<file path="config.mk">
export PLATFORM = ihp-sg13g2
export DESIGN_NAME = lza_norm_arb
export DESIGN_NICKNAME = d
export VERILOG_FILES = /design/src/rtl/lza_norm_arb.sv
export SDC_FILE = /design/constraint.sdc
export NUM_CORES = 1
export LEC_CHECK = 0
export BUFFER_PORTS_ARGS = -buffer_cell sg13g2_buf_2
export CORE_AREA = 22 22 354 357
export CTS_CLUSTER_DIAMETER = 150
export DETAILED_ROUTE_END_ITERATION = 16
export DIE_AREA = 0 0 376 379
export GPL_TIMING_DRIVEN = 0
export MAX_ROUTING_LAYER = Metal4
export PLACE_DENSITY_LB_ADDON = 0.25
export SLEW_MARGIN = 30
export SYNTH_ARGS = -nofsm -noshare
export SYNTH_HDL_FRONTEND = slang
export SYNTH_SLANG_ARGS = --single-unit
</file>
<file path="constraint.sdc">
create_clock -name clk -period 2.1 [get_ports clk]
set_input_delay 0.105 -clock clk [delete_from_list [all_inputs] [get_ports clk]]
set_output_delay 0.105 -clock clk [all_outputs]
set_load 0.02 [all_outputs]
</file>
<file path="src/rtl/lza_norm_arb.sv">
// Round-robin arbiter sharing one leading-zero anticipator among NREQ requesters, two-stage pipeline.
// Optional accept/zero statistics counters are enabled with `define LZA_NORM_ARB_STATS_EN.
module lza_norm_arb #(
    parameter int WIDTH     = 107,
    parameter int NREQ      = 4,
    parameter int MAX_SHIFT = 106
) (
    input  logic                   clk,
    input  logic                   rst_n,
    input  logic                   flush,
    input  logic [NREQ-1:0]        req_valid,
    output logic [NREQ-1:0]        req_ready,
    input  logic [NREQ*WIDTH-1:0]  req_op_a,
    input  logic [NREQ*WIDTH-1:0]  req_op_b,
    output logic [WIDTH-1:0]       lza_in_01,
    output logic [WIDTH-1:0]       lza_in_02,
    input  logic [6:0]             lza_zero_cnt,
    input  logic                   lza_invalid,
    output logic                   rsp_valid,
    input  logic                   rsp_ready,
    output logic [1:0]             rsp_id,
    output logic [6:0]             rsp_shift,
    output logic                   rsp_zero,
    output logic                   busy
`ifdef LZA_NORM_ARB_STATS_EN
    ,
    output logic [15:0]            stat_req,
    output logic [15:0]            stat_zero
`endif
);

    localparam int         IDW       = 2;
    localparam logic [6:0] SHIFT_CAP = 7'(MAX_SHIFT);

    logic             s1_valid_q, s1_valid_d;
    logic [WIDTH-1:0] s1_a_q, s1_a_d;
    logic [WIDTH-1:0] s1_b_q, s1_b_d;
    logic [IDW-1:0]   s1_id_q, s1_id_d;
    logic             s2_valid_q, s2_valid_d;
    logic [IDW-1:0]   s2_id_q, s2_id_d;
    logic [6:0]       s2_shift_q, s2_shift_d;
    logic             s2_zero_q, s2_zero_d;
    logic [IDW-1:0]   ptr_q, ptr_d;

    logic             gnt_found;
    logic [IDW-1:0]   gnt_id;
    logic [IDW-1:0]   scan_idx;
    logic             s2_can_load, s1_move, s1_can_load, accept;
    logic [6:0]       shift_sat;

`ifdef LZA_NORM_ARB_STATS_EN
    logic [15:0]      stat_req_q, stat_req_d;
    logic [15:0]      stat_zero_q, stat_zero_d;
`endif

    // Search upward from the pointer; the 2-bit index wraps modulo NREQ on its own.
    always_comb begin
        // NOTE: every combinational output gets a default first, so no path can infer a latch.
        gnt_found = 1'b0;
        gnt_id    = '0;
        scan_idx  = '0;
        for (int k = 0; k < NREQ; k++) begin
            scan_idx = ptr_q + IDW'(k);
            if (!gnt_found && req_valid[scan_idx]) begin
                gnt_found = 1'b1;
                gnt_id    = scan_idx;
            end
        end
    end

    always_comb begin
        s2_can_load = !s2_valid_q || rsp_ready;
        s1_move     = s1_valid_q && s2_can_load;
        s1_can_load = !s1_valid_q || s1_move;
        // rst_n gates the grant so req_ready reads zero throughout reset.
        accept      = gnt_found && s1_can_load && !flush && rst_n;

        req_ready = '0;
        if (accept) req_ready[gnt_id] = 1'b1;

        if (lza_invalid)                  shift_sat = 7'd0;
        else if (lza_zero_cnt > SHIFT_CAP) shift_sat = SHIFT_CAP;
        else                              shift_sat = lza_zero_cnt;
    end

    always_comb begin
        s1_valid_d = s1_valid_q;
        s1_a_d     = s1_a_q;
        s1_b_d     = s1_b_q;
        s1_id_d    = s1_id_q;
        s2_valid_d = s2_valid_q;
        s2_id_d    = s2_id_q;
        s2_shift_d = s2_shift_q;
        s2_zero_d  = s2_zero_q;
        ptr_d      = ptr_q;

        if (flush) begin
            s1_valid_d = 1'b0;
            s2_valid_d = 1'b0;
        end else begin
            if (s1_move) begin
                s2_valid_d = 1'b1;
                s2_id_d    = s1_id_q;
                s2_shift_d = shift_sat;
                s2_zero_d  = lza_invalid;
            end else if (rsp_ready) begin
                s2_valid_d = 1'b0;
            end

            if (accept) begin
                s1_valid_d = 1'b1;
                s1_a_d     = req_op_a[gnt_id*WIDTH +: WIDTH];
                s1_b_d     = req_op_b[gnt_id*WIDTH +: WIDTH];
                s1_id_d    = gnt_id;
                ptr_d      = gnt_id + IDW'(1);
            end else if (s1_move) begin
                s1_valid_d = 1'b0;
            end
        end
    end

`ifdef LZA_NORM_ARB_STATS_EN
    always_comb begin
        stat_req_d  = stat_req_q;
        stat_zero_d = stat_zero_q;
        if (flush) begin
            stat_req_d  = '0;
            stat_zero_d = '0;
        end else begin
            if (accept && stat_req_q != 16'hFFFF)
                stat_req_d = stat_req_q + 16'd1;
            if (s1_move && lza_invalid && stat_zero_q != 16'hFFFF)
                stat_zero_d = stat_zero_q + 16'd1;
        end
    end

    always_ff @(posedge clk or negedge rst_n) begin
        if (!rst_n) begin
            stat_req_q  <= '0;
            stat_zero_q <= '0;
        end else begin
            stat_req_q  <= stat_req_d;
            stat_zero_q <= stat_zero_d;
        end
    end

    assign stat_req  = stat_req_q;
    assign stat_zero = stat_zero_q;
`endif

    always_ff @(posedge clk or negedge rst_n) begin
        if (!rst_n) begin
            s1_valid_q <= 1'b0;
            // NOTE: the operand registers are reset as well so the anticipator inputs read zero after reset.
            s1_a_q     <= '0;
            s1_b_q     <= '0;
            s1_id_q    <= '0;
            s2_valid_q <= 1'b0;
            s2_id_q    <= '0;
            s2_shift_q <= '0;
            s2_zero_q  <= 1'b0;
            ptr_q      <= '0;
        end else begin
            // NOTE: non-blocking assignments for all state, so every flop samples pre-edge values.
            s1_valid_q <= s1_valid_d;
            s1_a_q     <= s1_a_d;
            s1_b_q     <= s1_b_d;
            s1_id_q    <= s1_id_d;
            s2_valid_q <= s2_valid_d;
            s2_id_q    <= s2_id_d;
            s2_shift_q <= s2_shift_d;
            s2_zero_q  <= s2_zero_d;
            ptr_q      <= ptr_d;
        end
    end

    assign lza_in_01 = s1_valid_q ? s1_a_q : '0;
    assign lza_in_02 = s1_valid_q ? s1_b_q : '0;
    assign rsp_valid = s2_valid_q;
    assign rsp_id    = s2_id_q;
    assign rsp_shift = s2_shift_q;
    assign rsp_zero  = s2_zero_q;
    assign busy      = s1_valid_q || s2_valid_q;

endmodule

</file>
==> impl_results.md <==
- Run status: finished, final reports clean
- First-pass GRT wire length: 221000 microns
- Final Max Slew Viols: 0
- Crit Path Category: input pin to flip-flop
- Synthesized instance count: 2283
- Hold Startpoint: req_op_a[169]
- Post-DP HPWL: 145000 microns
- Pint: 0.0136 W
- CP Launch Point: rst_n
- Post-synth top cells: inv_1 (433), dfrbpq_1 (230), o21ai_1 (225)
- FILL cells: 7155
- TritonCTS clock tree: done
- Share of cells above drive strength 1: 37.9%
- Placed insts: 3656
- Final Cycle Share: 94.7%
- Vias in the first global route: 23.6k
- Final setup viols: 0
- Worst slack at placement: -673 ps
- Critical path startpoint category: input pin
- Syn Area/Cell: about 15 sq um
- Clock Skew: 8.76 ps
- Synth warn: 1
- Combinational share of power: 37.7%
- Grt ovf: 0
- Sw Pwr: 0.00590 W
- IR drop worst, VDD: 0.00738 V
- Final WL: 167000 microns
- H-tree Lvls: 3
- Post-synth top area cell: dfrbpq_1
- Ys flop type: dfrbpq_1
- Die area: 0.143 sq mm
- ANT nets after route: 0
- Count of inserted tapcells: 0
- Gr usage total: about a fifth
- Core Util, Final: 43.1%
- Crit path max fanout: 8
- Slew @ Worst Pin: 450 ps
- CTS root buf: buf_16
- DRT Pass-1 Iters: 5
- Reg2reg start: ptr_q[1]
- Hold Path Class: input pin to flip-flop
- Final nets: 4583
- Final WS setup: 111 ps
- Layout Cells excl Fill: around 3.7k
- Post-DR wirelength/cell: 45.0 microns
- Vias/cell: approximately 6.3
- CP required: 2230 ps
- Initial drt markers: 1867
- Max-fanout violation count: 0
- Crit path arrival time: 2120 ps
- Final Power: 0.0195 W
- Min cycle time layout: 1990 ps
- DR WL Metal4: 7840 microns
- Synth cell types: 31
- Reg power frac: between 30% and 40%
- DRT Metal2 WL: 80100 microns
- Die Height: 379 microns
- Row Count: between 80 and 90
- Synth Register Bits: 230
- Post-synthesis sequential area ratio: 33.8%
- Port bufs: 1096
- Power density over the cells: 411 mW/mm^2
- Metal3 wire len: 79100 microns
- Clock buffer count from CTS: 38
- Cell Area, Synth: 0.0334 sq mm
- DR DRC count: 0
- Max Cap Viol: 0
- Vias: 23.6k
- Initial antenna violation count: 2
- RSZ-0062 raised after global routing: no
- Core ar.: 0.110 sq mm
- Skew-Pair Late Insertion Delay: 280 ps
- Clk pwr share: 22.7%
- Sw Share: 30.2%
- Largest net degree at the start of global routing: 11
- Die Wd: 376 microns
- Final Hold Fails: 0
- CTS Sinks: 230
- Worst relative slew slack: 82.0%
- Syn nets: between 3k and 4k
- Max Clk Rate: 0.503 GHz
- Area grow syn2layout: 42.6%
- Maximum root-to-sink buffer count: 3
- Starting Density: 30.2%
- CP endpoint kind: flip-flop
- Synth area leaders: dfrbpq_1 (34%), a221oi_1 (9.4%), and3_1 (8.2%), inv_1 (7.1%), a22oi_1 (7.1%)
- Worst-path clk slew: 30 ps
- Gpl congestion: 0.845
- Io pins: 1102
- Setup TNS: 0 ps
- Post-synth top area share: 33.8%
- LEAKAGE: roughly 4200 nW
- Top-count cell post-synth: inv_1
-- final cells by class --
type / instances / area (sq um) / share of cell area (%)
timing repair buffer: 1388 / 12300 / 25.9
multi-input combinational: 1366 / 14800 / 31.1
inverter: 435 / 2380 / 4.99
sequential: 230 / 11300 / 23.7
clock buffer: 41 / 1860 / 3.91
clock inverter: 1 / 7.26 / 0.0153
buffer: 252 / 4940 / 10.4
antenna: 2 / 10.9 / 0.0229
-- cell families (layout without fill, tap and decap cells) --
kind of cell	Yosys count	in the layout	synth area share, %
compound gates	884	884	28.8
buf+inv	687	2117	21.9
flops	230	230	33.8
mux	4	4	0.218
other cells	0	2	0
simple gates	478	478	15.3
-- layer usage --
metal	share of wire [%]	GRT usage, %
Metal4	4.7	0.387
Metal3	47	24.8
Metal2	48	34.1
Metal5	0	-
-- critical path, cell delays in order --
cell	delay (ps)
buf_2	150
buf_4	220
buf_1	210
nand3b_1	160
buf_8	140
buf_8	100
buf_2	180
buf_4	150
buf_1	250
a221oi_1	330
a22oi_1	110
-- worst paths after layout --
check                                to  slack, ps  cells past startpoint
max in group asynchronous    s1_b_q[56]        830                      5
min reg2reg                rsp_shift[6]        280                      2
min                          s1_a_q[62]         60                      3
max reg2reg                  s1_a_q[82]        110                     12
max                          s1_b_q[85]        110                     11
min in group asynchronous    s1_b_q[79]        400                      2
-- sequential cells by signal, indices dropped and copies added (netlist names) --
name	flops
rsp_shift	7
s1_b_q	107
rsp_zero	1
s1_a_q	107
rsp_valid	1
rsp_id	2
s1_valid_q	1
s1_id_q	2
ptr_q	2
-- power by group through the flow --
stage / clock network (W) / logic (W) / registers [W]
after global routing: 0.00460 / 0.00791 / 0.00781
after CTS: 0.00442 / 0.00727 / 0.00773
final: 0.00442 / 0.00737 / 0.00774
after floorplan: 0 / 0.00436 / 0.00768
after detailed placement: 0 / 0.00728 / 0.00776
after global placement: 0 / 0.00673 / 0.00781
-- placed cells by master (no fill, tap or decap), types with 2 or more instances in the layout --
cell and instances:
a21o_1 3, a21oi_1 223, a221oi_1 215, a22oi_1 217, and2_1 217, and3_1 214, antennanp 2, buf_1 271
buf_16 71, buf_2 1161, buf_4 79, buf_8 86, dfrbpq_1 230, dlygate4sd3_1 13, inv_1 433, inv_2 2
mux2_1 4, nand2_1 13, nand2_2 2, nand2b_1 5, nor2_1 7, nor2b_1 7, nor3_1 4, nor3_2 3
o21ai_1 225
-- metrics by stage --
| stage | hold WS, ps | cell area (sq um) |
|---|---|---|
| final | 64.1 | 47600 |
| after global routing | 8.24 | 47600 |
| after CTS | 0.109 | 47500 |
| after detailed placement | 262 | 45300 |
| after global placement | 252 | 43300 |
| after floorplan | 161 | 33400 |
-- repair_timing --
action,4_1_cts,5_1_grt
setup buffers,1,1
gates resized for setup,33,18
endpoints found under the hold margin,10,0
hold buffers,13,0
pin swaps,2,2
setup endpoints to repair,261,73
(Power assumes the default switching activity.)
